**config.mk**
```make
export PLATFORM = ihp-sg13g2
export DESIGN_NAME = rw_port_arbiter
export DESIGN_NICKNAME = d
export VERILOG_FILES = /design/src/rtl/rw_port_arbiter.sv
export SDC_FILE = /design/constraint.sdc
export NUM_CORES = 1
export LEC_CHECK = 0
export BUFFER_PORTS_ARGS = -buffer_cell sg13g2_buf_4
export CAP_MARGIN = 20
export CORE_UTILIZATION = 50
export DETAILED_ROUTE_END_ITERATION = 8
export PLACE_DENSITY = 0.82
export RECOVER_POWER = 50
export SKIP_CTS_REPAIR_TIMING = 1
export SLEW_MARGIN = 20
export SYNTH_ARGS = -nofsm -noshare
export SYNTH_HDL_FRONTEND = slang
export SYNTH_SLANG_ARGS = --single-unit
```
**constraint.sdc**
```tcl
create_clock -name clk -period 2.45 [get_ports clk]
set_clock_uncertainty 0.2 [all_clocks]
set_input_delay 0.6125 -clock clk [delete_from_list [all_inputs] [get_ports clk]]
set_output_delay 0.6125 -clock clk [all_outputs]
set_load 0.03 [all_outputs]
```
**src/rtl/rw_port_arbiter.sv**
```systemverilog
// rw_port_arbiter: serialises a read and a write requester onto one single-port
// synchronous memory. Round-robin on conflict, optional turnaround cycles on a
// direction change, registered grants, two-cycle read return and a saturating
// conflict counter.
module rw_port_arbiter #(
  parameter int unsigned ADDR_W     = 8,
  parameter int unsigned DATA_W     = 8,
  parameter int unsigned TURNAROUND = 1
) (
  input  logic              clk,
  input  logic              rst,
  input  logic              rd_req,
  input  logic [ADDR_W-1:0] rd_addr,
  output logic              rd_gnt,
  output logic [DATA_W-1:0] rd_data,
  output logic              rd_valid,
  input  logic              wr_req,
  input  logic [ADDR_W-1:0] wr_addr,
  input  logic [DATA_W-1:0] wr_data,
  output logic              wr_gnt,
  output logic              mem_en,
  output logic              mem_we,
  output logic [ADDR_W-1:0] mem_addr,
  output logic [DATA_W-1:0] mem_wdata,
  input  logic [DATA_W-1:0] mem_rdata,
  output logic [7:0]        conflict_cnt
);

  typedef enum logic [1:0] {StIdle, StTurn, StGrant} state_e;

  localparam logic [1:0] TurnLoad = 2'(TURNAROUND);

  state_e      state_q, state_d;
  logic        sel_q, sel_d;        // selected direction, 1 = write
  logic        last_q, last_d;      // direction of the last grant, 1 = write
  logic        prev_q, prev_d;      // a grant has happened since reset
  logic [1:0]  turn_q, turn_d;
  logic [7:0]  cnt_q, cnt_d;

  logic              rd_gnt_q, wr_gnt_q, mem_en_q, mem_we_q;
  logic [ADDR_W-1:0] mem_addr_q;
  logic [DATA_W-1:0] mem_wdata_q;
  logic              rd_pend_q, rd_valid_q;
  logic [DATA_W-1:0] rd_data_q;
  logic              grant_d;

  // Next-state: arbitration in idle, turnaround countdown, single grant cycle.
  always_comb begin
    state_d = state_q;
    sel_d   = sel_q;
    last_d  = last_q;
    prev_d  = prev_q;
    turn_d  = turn_q;
    cnt_d   = cnt_q;
    unique case (state_q)
      StIdle: begin
        if (rd_req || wr_req) begin
          if (rd_req && wr_req) begin
            sel_d = ~last_q;
            if (cnt_q != 8'hFF) cnt_d = cnt_q + 8'd1;
          end else begin
            sel_d = wr_req;
          end
          if (prev_q && (sel_d != last_q) && (TurnLoad != 2'd0)) begin
            state_d = StTurn;
            turn_d  = TurnLoad;
          end else begin
            state_d = StGrant;
          end
        end
      end
      StTurn: begin
        turn_d = turn_q - 2'd1;
        if (turn_q == 2'd1) state_d = StGrant;
      end
      StGrant: begin
        // Always back to idle so a requester that has not yet dropped its
        // request is never granted twice.
        state_d = StIdle;
        last_d  = sel_q;
        prev_d  = 1'b1;
      end
      default: state_d = StIdle;
    endcase
  end

  assign grant_d = (state_d == StGrant);

  // Control state registers.
  always_ff @(posedge clk or posedge rst) begin
    if (rst) begin
      state_q <= StIdle;
      sel_q   <= 1'b0;
      last_q  <= 1'b1;  // read wins the first conflict
      prev_q  <= 1'b0;
      turn_q  <= 2'd0;
      cnt_q   <= 8'd0;
    end else begin
      state_q <= state_d;
      sel_q   <= sel_d;
      last_q  <= last_d;
      prev_q  <= prev_d;
      turn_q  <= turn_d;
      cnt_q   <= cnt_d;
    end
  end

  // Registered memory strobes and grants, asserted for the grant cycle.
  always_ff @(posedge clk or posedge rst) begin
    if (rst) begin
      rd_gnt_q    <= 1'b0;
      wr_gnt_q    <= 1'b0;
      mem_en_q    <= 1'b0;
      mem_we_q    <= 1'b0;
      mem_addr_q  <= '0;
      mem_wdata_q <= '0;
    end else begin
      rd_gnt_q <= grant_d & ~sel_d;
      wr_gnt_q <= grant_d & sel_d;
      mem_en_q <= grant_d;
      mem_we_q <= grant_d & sel_d;
      if (grant_d) begin
        mem_addr_q <= sel_d ? wr_addr : rd_addr;
        if (sel_d) mem_wdata_q <= wr_data;
      end
    end
  end

  // Read return: memory data is valid the cycle after the read grant, then
  // presented one cycle later. Reset drops any read still in flight.
  always_ff @(posedge clk or posedge rst) begin
    if (rst) begin
      rd_pend_q  <= 1'b0;
      rd_valid_q <= 1'b0;
      rd_data_q  <= '0;
    end else begin
      rd_pend_q  <= rd_gnt_q;
      rd_valid_q <= rd_pend_q;
      if (rd_pend_q) rd_data_q <= mem_rdata;
    end
  end

  assign rd_gnt       = rd_gnt_q;
  assign wr_gnt       = wr_gnt_q;
  assign mem_en       = mem_en_q;
  assign mem_we       = mem_we_q;
  assign mem_addr     = mem_addr_q;
  assign mem_wdata    = mem_wdata_q;
  assign rd_valid     = rd_valid_q;
  assign rd_data      = rd_data_q;
  assign conflict_cnt = cnt_q;

endmodule
```
## Word-level counts from Yosys, hierarchy flattened

Cells that the tools add are included.

| storage, ports and cells | value |
|---|---|
| flip-flop bits (word level) | 44 |
| latch bits | 0 |
| RAM bits | 0 |
| bits in read-only memories | 0 |
| input bits | 36 |
| output and inout port bits | 37 |
| logic and storage cells | 49 |
| memories | 0 |

| operators by class | value |
|---|---|
| $add $sub $neg | 2 |
| multipliers | 0 |
| divide/modulo/power cells | 0 |
| magnitude comparators | 0 |
| equal/unequal tests | 8 |
| shifts and indexed selects | 0 |
| muxes and demuxes | 13 |
| bitwise gates (word level) | 4 |
| reductions and logical operators | 8 |

Operators by type and width:

| kind | count |
|---|---|
| $mux 2 | 5 |
| $add 8x1->8 const B | 1 |
| $mux 8 | 1 |
| $ne 8x8->1 const B | 1 |
| $pmux 2 s2 | 2 |
| $mux 1 | 5 |
| $eq 2x1->1 const B | 2 |
| $eq 2x2->1 const B | 2 |
| $ne 2x2->1 const B | 2 |
| $reduce_and 4->1 | 1 |
| $reduce_and 3->1 | 1 |
| $and 1x1->1 | 2 |
| $logic_and 1x1->1 | 2 |
| $logic_not 2->1 | 1 |
| $not 1->1 | 2 |
| $reduce_and 2->1 | 1 |
| $reduce_bool 2->1 | 1 |
| $sub 2x1->2 const B | 1 |
| $logic_or 1x1->1 | 1 |
| $ne 1x1->1 | 1 |

## Depth between registers and ports, before layout

Gate-level depths: netlist (run 1).

| logic depth | value |
|---|---|
| word-level depth | 11 |
| depth in mapped cells | 6 |
| depth with buffers taken out | 6 |

## Worst setup path before layout (run 1)

Ideal clock, no wire load.

| timing | value |
|---|---|
| path kind | input -> register |
| start point | in rd_req |
| end point | reg mem_wdata_q[0], in the netlist mem_wdata[0] |
| setup time | 0.122 ns |
| arrival time | 1.220 ns |
| data required time | 2.128 ns |
| path slack | 0.908 ns |
| stages on the path | 6 |
| path buffers | 1 |
| cells stage by stage | nor2b_1 > o21ai_1 > a21oi_2 > nor2_2 > buf_8 > mux2_1 |

| between the ends | value |
|---|---|
| word-level cells in the longest chain between the ends | 11 |
| elaborated cells between the ends (all ways) | 14 |
| those cells by class | eq/ne: 2; mux: 8; reduce/logical: 4 |

Ends and longest elaborated chain:

| what | RTL line | RTL |
|---|---|---|
| from (decl) | 12 | `input logic rd_req,` |
| $logic_and 1x1->1 | 58 | `if (rd_req && wr_req) begin` |
| $mux 1 | 58 |  |
| $mux 1 | 57 | `if (rd_req \|\| wr_req) begin` |
| $mux 1 | 55 | `unique case (state_q)` |
| $ne 1x1->1 | 64 | `if (prev_q && (sel_d != last_q) && (TurnLoad != 2'd0)) begin` |
| $logic_and 1x1->1 | 64 |  |
| $mux 2 | 64 |  |
| $mux 2 | 57 |  |
| $pmux 2 s2 | 55 |  |
| $eq 2x2->1 | 87 | `assign grant_d = (state_d == StGrant);` |
| $reduce_and 2->1 (no line) * | n/a |  |
| to (signal assigned) | 124 | `if (sel_d) mem_wdata_q <= wr_data;` |
| to (decl) | 42 | `logic [DATA_W-1:0] mem_wdata_q;` |

Mark *: on every way between the ends. The rest lies on a longest branch, timed or not. The select of a mux whose other input is x is not followed.
A chain may end at the register's enable or synchronous reset.

## Worst setup path after layout (run 1)

| timing | value |
|---|---|
| start point | in rd_req |
| end point | reg mem_wdata_q[7], in the netlist mem_wdata[7] |

The elaborated chain is that of the path after synthesis.

==> results of run 1 <==
## report_power, final
part           switching [mW]  total (mW)  internal, mW
logic                   0.522       0.991         0.468
registers               0.132        1.50          1.37
clock network           0.151       0.292         0.141
total                   0.805        2.79          1.98
## layout make-up
| type | instances | area share, % |
|---|---|---|
| repair buffers | 82 | 22.1 |
| multi-input cells | 88 | 25.2 |
| inverters | 9 | 1.28 |
| flip-flops and latches | 43 | 47.8 |
| clock buffers | 9 | 2.97 |
| clock inverters | 5 | 0.618 |
## through the flow
stage,std cells,hold WS (ps),util [%],instance area (µm²),worst slack (ps)
floorplan,144,-8.93,-,3350,680
global placement,222,1.08,68.4,4400,608
detailed placement,222,7.14,68.4,4400,577
CTS,236,20.7,70.8,4560,813
global route,236,26.9,68.4,4400,639
finish,236,13.2,68.4,4400,731
## cells by family after synthesis
family,after synthesis
compound gates,17
buf+inv,13
simple gates,37
flops,43
mux,34
## path summary, 6_finish.rpt
check                       start              end
max reg2reg                mem_en      mem_addr[4]
max in group asynchronous     rst  conflict_cnt[6]
min                        rd_gnt        rd_pend_q
min in group asynchronous     rst       rd_data[2]
min reg2reg                rd_gnt        rd_pend_q
max                        rd_req     mem_wdata[7]
## per-layer routing
layer | part of all wire, % | GRT usage, % | wire [µm]
Metal3 | 42 | 9.72 | 2670
Metal4 | 1.6 | 0.174 | 98
Metal5 | 0 | 0 | 0
Metal2 | 56 | 18.0 | 3530
## worst max-delay path, stage by stage
cell	delay [ps]
buf_1	80
nor2b_1	90
o21ai_1	130
a21oi_1	160
nor2_2	160
buf_1	190
mux2_1	190
## cells in the mapped netlist, drive strengths merged
cell and count:
nand4 1, mux2 34, o21ai 5, inv 9, and4 2, or2 2
nand2b 1, nor2 8, a21oi 10, nor4 1, nand2 9, nand3b 1
nor2b 4, and2 2, buf 4, nand3 4, a21o 2, nor3 2
dfrbpq 43
## registers in the layout, summed over array words and instances, names as in the netlist
register	cells
conflict_cnt	8
mem_addr	8
mem_wdata	8
rd_data	8
turn_q	2
last_q	1
mem_en	1
mem_we	1
prev_q	1
rd_gnt	1
rd_pend_q	1
rd_valid	1
sel_q	1
state_q	1
==> out/summary.txt, run 1 <==
WORST SETUP PATH
---------------------------------------------------------------------------------
Nature of the critical path startpoint .............................   input port
Worst setup path category .......................................... input port to flip-flop
Largest fanout on the critical path ................................            6
Worst setup slack for register-to-register paths ...................       940 ps
Worst-case reg-to-reg path depth ...................................            7
Crit path DAT ......................................................      1620 ps
Critical path endpoint category ....................................    flip-flop
WP data required ...................................................      2350 ps

SYNTH
---------------------------------------------------------------------------------
Area contributors post-synth ....................................... dfrbpq_1 (63%), mux2_1 (18%), a21oi_1 (2.2%)
Compound-cell area share of the yosys netlist ......................        5.15%
Share of the synthesized netlist area taken by xor and xnor gates ..           0%
Yosys top cell area share ..........................................        63.0%
Cell area after synthesis ..........................................     3350 µm²
Post-synthesis sequential element count ............................           43
Netlist cell types .................................................           25
Total of warnings raised by yosys ..................................            1
Post-synthesis net count ...........................................          180
Syn_area_per_cell ..................................................     23.2 µm²
Dominant combinational cell family by area after synthesis ......... multiplexers
Mux cell area share after synthesis ................................        18.4%
Share of synthesized cell area in and, or, nand and nor gates ......        9.92%
Cell taking the most area after synthesis ..........................     dfrbpq_1
Sequential-to-total area share from yosys stat .....................        63.0%
Syn Inst Count .....................................................          144

PLACE
---------------------------------------------------------------------------------
Final weighted congestion of routability-driven global placement ...        0.573
DP HPWL ............................................................      5250 µm
Count of buffers from port buffering ...............................           72

GLOBAL ROUTING
---------------------------------------------------------------------------------
Global-route wire length before repair .............................      9950 µm
Initial antenna violation count ....................................            0
GRT Total Usage ....................................................        6.69%
Pin count of the biggest net entering global routing ...............            9
Number of global-route vias before repair ..........................         1449
Remaining global-route overflow ....................................            0

FINAL LAYOUT
---------------------------------------------------------------------------------
Antenna diode count ................................................            0
Layout cell share with drive strength beyond 1 .....................        25.8%
Number of fill cells in the layout .................................          294
Total area of multi-input combinational cells ......................     1110 µm²
Synth-to-layout area growth ........................................        31.6%
Most used cells in the layout excluding fill and tap cells ......... buf_4 (56), dfrbpq_1 (43), mux2_1 (34)
Sequential cell area ...............................................     2110 µm²
Commonest non-fill, non-tap cell in the layout .....................        buf_4
Number of nets in the layout .......................................          269

WORST HOLD PATH
---------------------------------------------------------------------------------
Worst hold path stage count ........................................            0
Worst hold path class .............................................. flip-flop to flip-flop

CLOCKING
---------------------------------------------------------------------------------
Clock slew seen by the registers of the worst setup and hold paths .        40 ps
Clock latency on the worst-skew pair ...............................       220 ps
CTS root buf .......................................................        buf_4
Sinks on the clock net .............................................           43
Maximum buffer depth of the clock tree .............................            2
Maximum level of the CTS H-tree ....................................            3
Number of CTS-inserted buffers .....................................            9
Clock tree from TritonCTS ..........................................        built

ROUTING
---------------------------------------------------------------------------------
Wire length reported by the detailed router ........................      6300 µm
Remaining antenna violation count ..................................            0
Number of design rule violations left after detail routing .........            0
Router iterations before antenna repair ............................            4
Number of vias after detailed routing ..............................         1326
Avg WL per Cell ....................................................      26.7 µm
Routed via count divided by cell count .............................         5.62
1st-iter DRT viols .................................................           59

STATUS
---------------------------------------------------------------------------------
Outcome ............................................................ complete, no violations

TIMING
---------------------------------------------------------------------------------
Setup TNS after final layout .......................................         0 ps
Max-fanout violation count .........................................            0
Unrepaired setup endpoints after global routing ....................        false
Final critical-path share of the clock period ......................        70.2%
Hold Violations, Final .............................................            0
Worst-margin pin slew ..............................................       255 ps
Max-slew violations ................................................            0
Slew margin rel. ...................................................        89.8%
Setup violation total in the final timing report ...................            0
Final Critical Period ..............................................      1720 ps
Highest Clock Rate .................................................    0.582 GHz

FLOORPLANNING
---------------------------------------------------------------------------------
Floorplan Core Area ................................................     6440 µm²
Tap cell count .....................................................            0
Initial standard-cell utilization of the core ......................        52.0%
Die width ..........................................................       117 µm
Area of the die ....................................................    13600 µm²
Rows ...............................................................           21
Chip height ........................................................       117 µm
I/O pin count ......................................................           73

PWR
---------------------------------------------------------------------------------
Leak Pwr ...........................................................       161 nW
Pwr dens ...........................................................   633 nW/µm²
Worst supply voltage drop on vdd ...................................      8140 µV
Overall power of the completed layout ..............................      2.79 mW

RUN
---------------------------------------------------------------------------------
Max-capacitance violation count ....................................            0

Power figures use the tool's default switching activity.
==> run 2: changes to the inputs <==
==> constraint.sdc (replaced) <==
create_clock -name clk -period 1.7 [get_ports clk]
set_clock_uncertainty 0.2 [all_clocks]
set_input_delay 0.425 -clock clk [delete_from_list [all_inputs] [get_ports clk]]
set_output_delay 0.425 -clock clk [all_outputs]
set_load 0.03 [all_outputs]
==> out/summary.txt, run 2 (same netlist as run 1, synthesis figures left out) <==
GLOBAL ROUTING
------------------------------------------------------------------------------------
Routing usage on Metal2 ...............................................        17.7%   -0.35 points
Global-route wire length before repair ................................      9650 µm   -3.0%
Initial antenna violation count .......................................            0   unchanged
Metal3 track utilization from global routing ..........................        9.20%   -0.52 points
Pin count of the biggest net entering global routing ..................            9   unchanged
GRT Total Usage .......................................................        6.43%   -0.26 points
Fraction of Metal4 tracks used by global routing ......................           0%   -0.17 points
Busiest layer in global routing .......................................       Metal2
Number of global-route vias before repair .............................         1386   -4.3%
Remaining global-route overflow .......................................            0   unchanged

FINAL LAYOUT
------------------------------------------------------------------------------------
Number of nets in the layout ..........................................          271   +0.74%
Most used cells in the layout excluding fill and tap cells ............ buf_4 (80), dfrbpq_1 (43), mux2_1 (34)
Commonest non-fill, non-tap cell in the layout ........................        buf_4
Antenna diode count ...................................................            0   unchanged
Layout cell share with drive strength beyond 1 ........................        36.1%   +10 points
Synth-to-layout area growth ...........................................        36.8%

PWR
------------------------------------------------------------------------------------
Internal Pwr Total ....................................................      3.01 mW   +52%
Pwr dens ..............................................................   911 nW/µm²   +44%
Comb pwr share ........................................................        37.8%   +2.3 points
Clock Power Share .....................................................         9.9%   -0.6 points
Switching power .......................................................      1.15 mW   +43%
Leak Pwr ..............................................................       156 nW   -3.1%
Overall power of the completed layout .................................      4.17 mW   +50%
Sw Ratio ..............................................................        27.7%   -1.2 points
Worst supply voltage drop on vdd ......................................      8990 µV   +10%
Share of total power in sequential cells ..............................        52.3%   -1.7 points

WORST SETUP PATH
------------------------------------------------------------------------------------
Critical path endpoint category .......................................    flip-flop
Crit path DAT .........................................................      1320 ps   -300 ps
Worst setup slack for register-to-register paths ......................       290 ps   -650 ps
Nature of the critical path startpoint ................................    flip-flop
Max stage delay on crit path ..........................................       240 ps   +50 ps
WP data required ......................................................      1600 ps   -750 ps
Count of buffering cells on the critical path with inverters included .            2   unchanged
Cell with the largest stage delay on the worst path ...................     dfrbpq_1
Largest fanout on the critical path ...................................            8   +2
Worst setup path category ............................................. flip-flop to flip-flop
Cell-by-cell listing of the critical path ............................. or2_2 -> nor3_1 -> a21oi_1 -> inv_4 -> buf_4 -> mux2_1 -> mux2_1
Gate family responsible for the most delay along the worst path ....... simple AND/OR/NAND/NOR gates
Most common cell on crit path .........................................       mux2_1

TIMING
------------------------------------------------------------------------------------
Highest Clock Rate ....................................................    0.707 GHz
Slew margin rel. ......................................................        89.7%   -0.11 points
Unrepaired setup endpoints after global routing .......................        false
Hold Violations, Final ................................................            0   unchanged
Setup TNS after final layout ..........................................         0 ps   unchanged
Final Critical Period .................................................      1410 ps
Max-fanout violation count ............................................            0   unchanged
Worst-margin pin slew .................................................       257 ps   +2.82 ps
Final critical-path share of the clock period .........................        83.2%
Setup violation total in the final timing report ......................            0   unchanged
Max-slew violations ...................................................            0   unchanged

CLOCKING
------------------------------------------------------------------------------------
Clock slew seen by the registers of the worst setup and hold paths ....        40 ps   about the same
CTS root buf ..........................................................        buf_4
Maximum level of the CTS H-tree .......................................            3   unchanged
Clock tree from TritonCTS .............................................        built
Sinks on the clock net ................................................           43   unchanged
Clock latency on the worst-skew pair ..................................       220 ps   about the same
Maximum buffer depth of the clock tree ................................            2   unchanged
Number of CTS-inserted buffers ........................................            9   unchanged

PLACE
------------------------------------------------------------------------------------
DP HPWL ...............................................................      5310 µm   +1.2%
Final weighted congestion of routability-driven global placement ......        0.581   +1.4%
Count of buffers from port buffering ..................................           72   unchanged

FLOORPLANNING
------------------------------------------------------------------------------------
Die width .............................................................       117 µm   unchanged
Initial standard-cell utilization of the core .........................        52.0%   unchanged
Rows ..................................................................           21   unchanged
Chip height ...........................................................       117 µm   unchanged
Tap cell count ........................................................            0   unchanged
Floorplan Core Area ...................................................     6440 µm²   unchanged
I/O pin count .........................................................           73   unchanged
Area of the die .......................................................    13600 µm²   unchanged

ROUTING
------------------------------------------------------------------------------------
Remaining antenna violation count .....................................            0   unchanged
Avg WL per Cell .......................................................      26.0 µm   -2.4%
Wire length reported by the detailed router ...........................      6200 µm   -1.6%
Number of design rule violations left after detail routing ............            0   unchanged
Router iterations before antenna repair ...............................            4   unchanged
Routed via count divided by cell count ................................         5.46   -2.9%
Number of vias after detailed routing .................................         1299   -2.0%
1st-iter DRT viols ....................................................           60   +1.7%

WORST HOLD PATH
------------------------------------------------------------------------------------
Worst hold path class ................................................. flip-flop to flip-flop

RUN
------------------------------------------------------------------------------------
Max-capacitance violation count .......................................            0   unchanged

STATUS
------------------------------------------------------------------------------------
Outcome ............................................................... complete, no violations

==> run 2: cell types whose count changed in the layout (fill, tap and decap cells not counted), sizes merged <==
cell         delta
buf             +6
dlygate4sd2     -4
==> run 2: layout make-up <==
| class | instances | area [µm²] |
|---|---|---|
| Fill cell | 282 | 1860 |
| Clock inverter | 5 | 27.2 |
| Multi-Input combinational cell | 88 | 1110 |
| Sequential cell | 43 | 2110 |
| Timing Repair Buffer | 84 | 1150 |
| Inverter | 9 | 56.2 |
| Clock buffer | 9 | 131 |
==> run 2: worst register-to-register path: stages (launching register included) <==
cell and delay (ps):
dfrbpq_1 240, or2_2 170, nor3_1 120, a21oi_1 110, inv_4 50, buf_4 120
mux2_1 170, mux2_1 110
==> run 2: final timing paths <==
check | start | to | cells after the start
setup reg to reg | mem_en | mem_addr[0] | 7
hold / removal | rd_gnt | rd_pend_q | 0
hold reg to reg | rd_gnt | rd_pend_q | 0
min in group asynchronous | rst | state_q[0] | 2
setup / recovery | mem_en | mem_addr[0] | 7
max in group asynchronous | rst | rd_data[1] | 4
==> run 2: per-layer routing <==
layer	vias to the layer above	wire length, µm
Metal2	563	3590
Metal4	0	78
Metal5	-	0
Metal1	718	-
Metal3	18	2530
==> run 2: power by group through the flow <==
| stage | Combinational [mW] | Sequential, mW | Clock [mW] |
|---|---|---|---|
| finish | 1.58 | 2.18 | 0.414 |
| global route | 1.68 | 2.22 | 0.466 |
| CTS | 1.61 | 2.19 | 0.427 |
| detailed placement | 1.61 | 2.20 | 0 |
| global placement | 1.57 | 2.18 | 0 |
| floorplan | 0.654 | 2.48 | 0 |
==> run 2: metrics by stage <==
step / hold slack (ps) / cell area (µm²) / cells / util, % / setup WS [ps]
2_1_floorplan: -8.93 / 3350 / 144 / - / 117
3_3_place_gp: -1.15 / 4440 / 224 / 69.0 / 156
3_5_place_dp: 0.689 / 4440 / 224 / 69.0 / 138
4_1_cts: 11.7 / 4600 / 238 / 71.5 / 290
5_1_grt: 13.4 / 4580 / 238 / 71.1 / 199
6_report: 10.2 / 4580 / 238 / 71.1 / 285
==> run 3: changes to the inputs <==
==> constraint.sdc (replaced) <==
create_clock -name clk -period 1.4 [get_ports clk]
set_clock_uncertainty 0.2 [all_clocks]
set_input_delay 0.35 -clock clk [delete_from_list [all_inputs] [get_ports clk]]
set_output_delay 0.35 -clock clk [all_outputs]
set_load 0.03 [all_outputs]
==> out/summary.txt, run 3 (same netlist as run 1, synthesis figures left out) <==
STATUS
------------------------------------------------------------------------------------
Outcome ............................................................... complete, no violations

PWR
------------------------------------------------------------------------------------
Pwr dens ..............................................................  1110 nW/µm²   +22%
Comb pwr share ........................................................        39.0%   +1.2 points
Internal Pwr Total ....................................................      3.72 mW   +23%
Sw Ratio ..............................................................        28.0%   +0.29 points
Clock Power Share .....................................................        10.0%   about the same
Leak Pwr ..............................................................       149 nW   -4.7%
Share of total power in sequential cells ..............................        51.0%   -1.3 points
Worst supply voltage drop on vdd ......................................      6110 µV   -32%
Switching power .......................................................      1.44 mW   +25%

WORST SETUP PATH
------------------------------------------------------------------------------------
Critical path endpoint category .......................................    async pin
Cell-by-cell listing of the critical path ............................. dlygate4sd2_1 -> inv_1 -> buf_1 -> buf_1
Max stage delay on crit path ..........................................       260 ps   +20 ps
WP data required ......................................................      1250 ps   -350 ps
Nature of the critical path startpoint ................................   input port
Gate family responsible for the most delay along the worst path ....... buffers and inverters
Stages on the worst setup path ........................................            4   -3
Worst setup slack for register-to-register paths ......................       100 ps   -190 ps
Worst setup path category ............................................. input port to async pin
R2R Path Start ........................................................   state_q[0]
Most common cell on crit path .........................................        buf_1
Worst-case reg-to-reg path depth ......................................            7   unchanged
Crit path DAT .........................................................      1150 ps   -170 ps
Cell with the largest stage delay on the worst path ...................        buf_1
Largest fanout on the critical path ...................................            8   unchanged
Count of buffering cells on the critical path with inverters included .            4   +2
Reg2Reg Capture Point .................................................  mem_addr[6]

CLOCKING
------------------------------------------------------------------------------------
Number of CTS-inserted buffers ........................................            9   unchanged
Clock latency on the worst-skew pair ..................................       230 ps   about the same
Maximum buffer depth of the clock tree ................................            2   unchanged
Sinks on the clock net ................................................           43   unchanged
CTS root buf ..........................................................        buf_4
Clock tree from TritonCTS .............................................        built
Maximum level of the CTS H-tree .......................................            3   unchanged
Clock slew seen by the registers of the worst setup and hold paths ....        40 ps   about the same

TIMING
------------------------------------------------------------------------------------
Worst-margin pin slew .................................................       243 ps   -14.3 ps
Worst Hold Slack ......................................................      13.0 ps   +2.80 ps
Slew margin rel. ......................................................        90.3%   +0.57 points
Setup violation total in the final timing report ......................            0   unchanged
Unrepaired setup endpoints after global routing .......................        false
Max-slew violations ...................................................            0   unchanged
Max-fanout violation count ............................................            0   unchanged
Final worst setup slack ...............................................      97.5 ps   -188 ps
Final Critical Period .................................................      1300 ps
Highest Clock Rate ....................................................    0.768 GHz
Final critical-path share of the clock period .........................        93.0%
Hold Violations, Final ................................................            0   unchanged

FINAL LAYOUT
------------------------------------------------------------------------------------
Synth-to-layout area growth ...........................................        39.0%
Number of fill cells in the layout ....................................          290   +2.8%
Layout cell share with drive strength beyond 1 ........................        35.1%   -1.0 points
Commonest non-fill, non-tap cell in the layout ........................        buf_4
Most used cells in the layout excluding fill and tap cells ............ buf_4 (76), dfrbpq_1 (43), mux2_1 (34)
Antenna diode count ...................................................            0   unchanged
Final Instance Area ...................................................     4650 µm²   +1.6%
Number of nets in the layout ..........................................          278   +2.6%
Filler-free cell count of the finished design .........................          245   +2.9%
Post-layout utilization of the core ...................................        72.2%   +1.2 points

WORST HOLD PATH
------------------------------------------------------------------------------------
Worst hold path class ................................................. flip-flop to flip-flop
Hold path startpoint ..................................................       rd_gnt
End point of the most critical hold path ..............................    rd_pend_q
Worst hold path stage count ...........................................            0   unchanged

ROUTING
------------------------------------------------------------------------------------
Routed via count divided by cell count ................................         5.48   +0.43%
WL Metal4 .............................................................        49 µm   -37%
Wire length on Metal2 .................................................      3620 µm   +1.0%
Remaining antenna violation count .....................................            0   unchanged
1st-iter DRT viols ....................................................           73   +22%
Router iterations before antenna repair ...............................            3   -1
Wire length reported by the detailed router ...........................      6380 µm   +3.0%
Number of design rule violations left after detail routing ............            0   unchanged
Number of vias after detailed routing .................................         1343   +3.4%
Routed wire length on Metal3 ..........................................      2710 µm   +7.0%
Avg WL per Cell .......................................................      26.1 µm   about the same

PLACE
------------------------------------------------------------------------------------
DP Cell Count .........................................................          231   +3.1%
DP HPWL ...............................................................      5270 µm   -0.69%
Placement Cell Area ...................................................     4550 µm²   +2.3%
Final weighted congestion of routability-driven global placement ......        0.604   +3.9%
Count of buffers from port buffering ..................................           72   unchanged
Worst slack at placement ..............................................     -39.5 ps   -177 ps

FLOORPLANNING
------------------------------------------------------------------------------------
Tap cell count ........................................................            0   unchanged
Floorplan Core Area ...................................................     6440 µm²   unchanged
Chip height ...........................................................       117 µm   unchanged
I/O pin count .........................................................           73   unchanged
Rows ..................................................................           21   unchanged
Die width .............................................................       117 µm   unchanged
Area of the die .......................................................    13600 µm²   unchanged
Initial standard-cell utilization of the core .........................        52.0%   unchanged

GLOBAL ROUTING
------------------------------------------------------------------------------------
Remaining global-route overflow .......................................            0   unchanged
Initial antenna violation count .......................................            0   unchanged
Global-route wire length before repair ................................     10100 µm   +4.7%
GRT Total Usage .......................................................        6.88%   +0.46 points
Number of global-route vias before repair .............................         1477   +6.6%
Pin count of the biggest net entering global routing ..................            9   unchanged

RUN
------------------------------------------------------------------------------------
Max-capacitance violation count .......................................            0   unchanged

run 3: cell types whose count changed in the layout (fill, tap and decap cells not counted), sizes merged:
cell  previous run  this run
buf             92        99
run 3: worst max-delay path by stage:
stage | endpoint | from | slack [ps]
floorplan | mem_addr[0] | mem_en | 100
global placement | mem_wdata[6] | rd_req | -9
detailed placement | mem_wdata[0] | rd_req | -40
CTS | mem_addr[1] | state_q[0] | 90
global route | conflict_cnt[6] | rst | 20
finish | conflict_cnt[6] | rst | 100
run 3: per-layer routing:
layer / track usage [%] / share of wire (%) / up-vias
Metal4: 0 / 0.77 / 0
Metal5: 0 / 0 / -
Metal3: 10.1 / 42 / 7
Metal2: 18.6 / 57 / 606
Metal1: - / - / 730
run 3: area by class of cell:
cell class	count	area (µm²)	share of cell area, %
multi-input combinational	88	1120	24.1
clock buffer	9	131	2.81
timing repair buffer	91	1210	26.0
inverter	9	56.2	1.21
clock inverter	5	27.2	0.585
sequential	43	2110	45.3
run 3: worst reg2reg max path, stage by stage, from the launching register on:
cell,delay (ps)
dfrbpq_1,210
or2_2,160
nor3_1,140
a21oi_2,90
inv_4,50
buf_16,80
mux2_1,160
mux2_1,110
run 3: power by group through the flow:
stage	registers, mW	logic, mW	clock network, mW
floorplan	3.01	0.794	0
detailed placement	2.66	2.07	0
CTS	2.64	2.07	0.530
global route	2.69	2.14	0.584
finish	2.63	2.01	0.514
global placement	2.64	2.01	0
run 3: stage by stage:
stage	total power, mW	setup TNS [ps]
6_report	5.16	0
5_1_grt	5.41	0
4_1_cts	5.25	0
3_5_place_dp	4.73	-450
3_3_place_gp	4.65	-50.7
2_1_floorplan	3.80	0
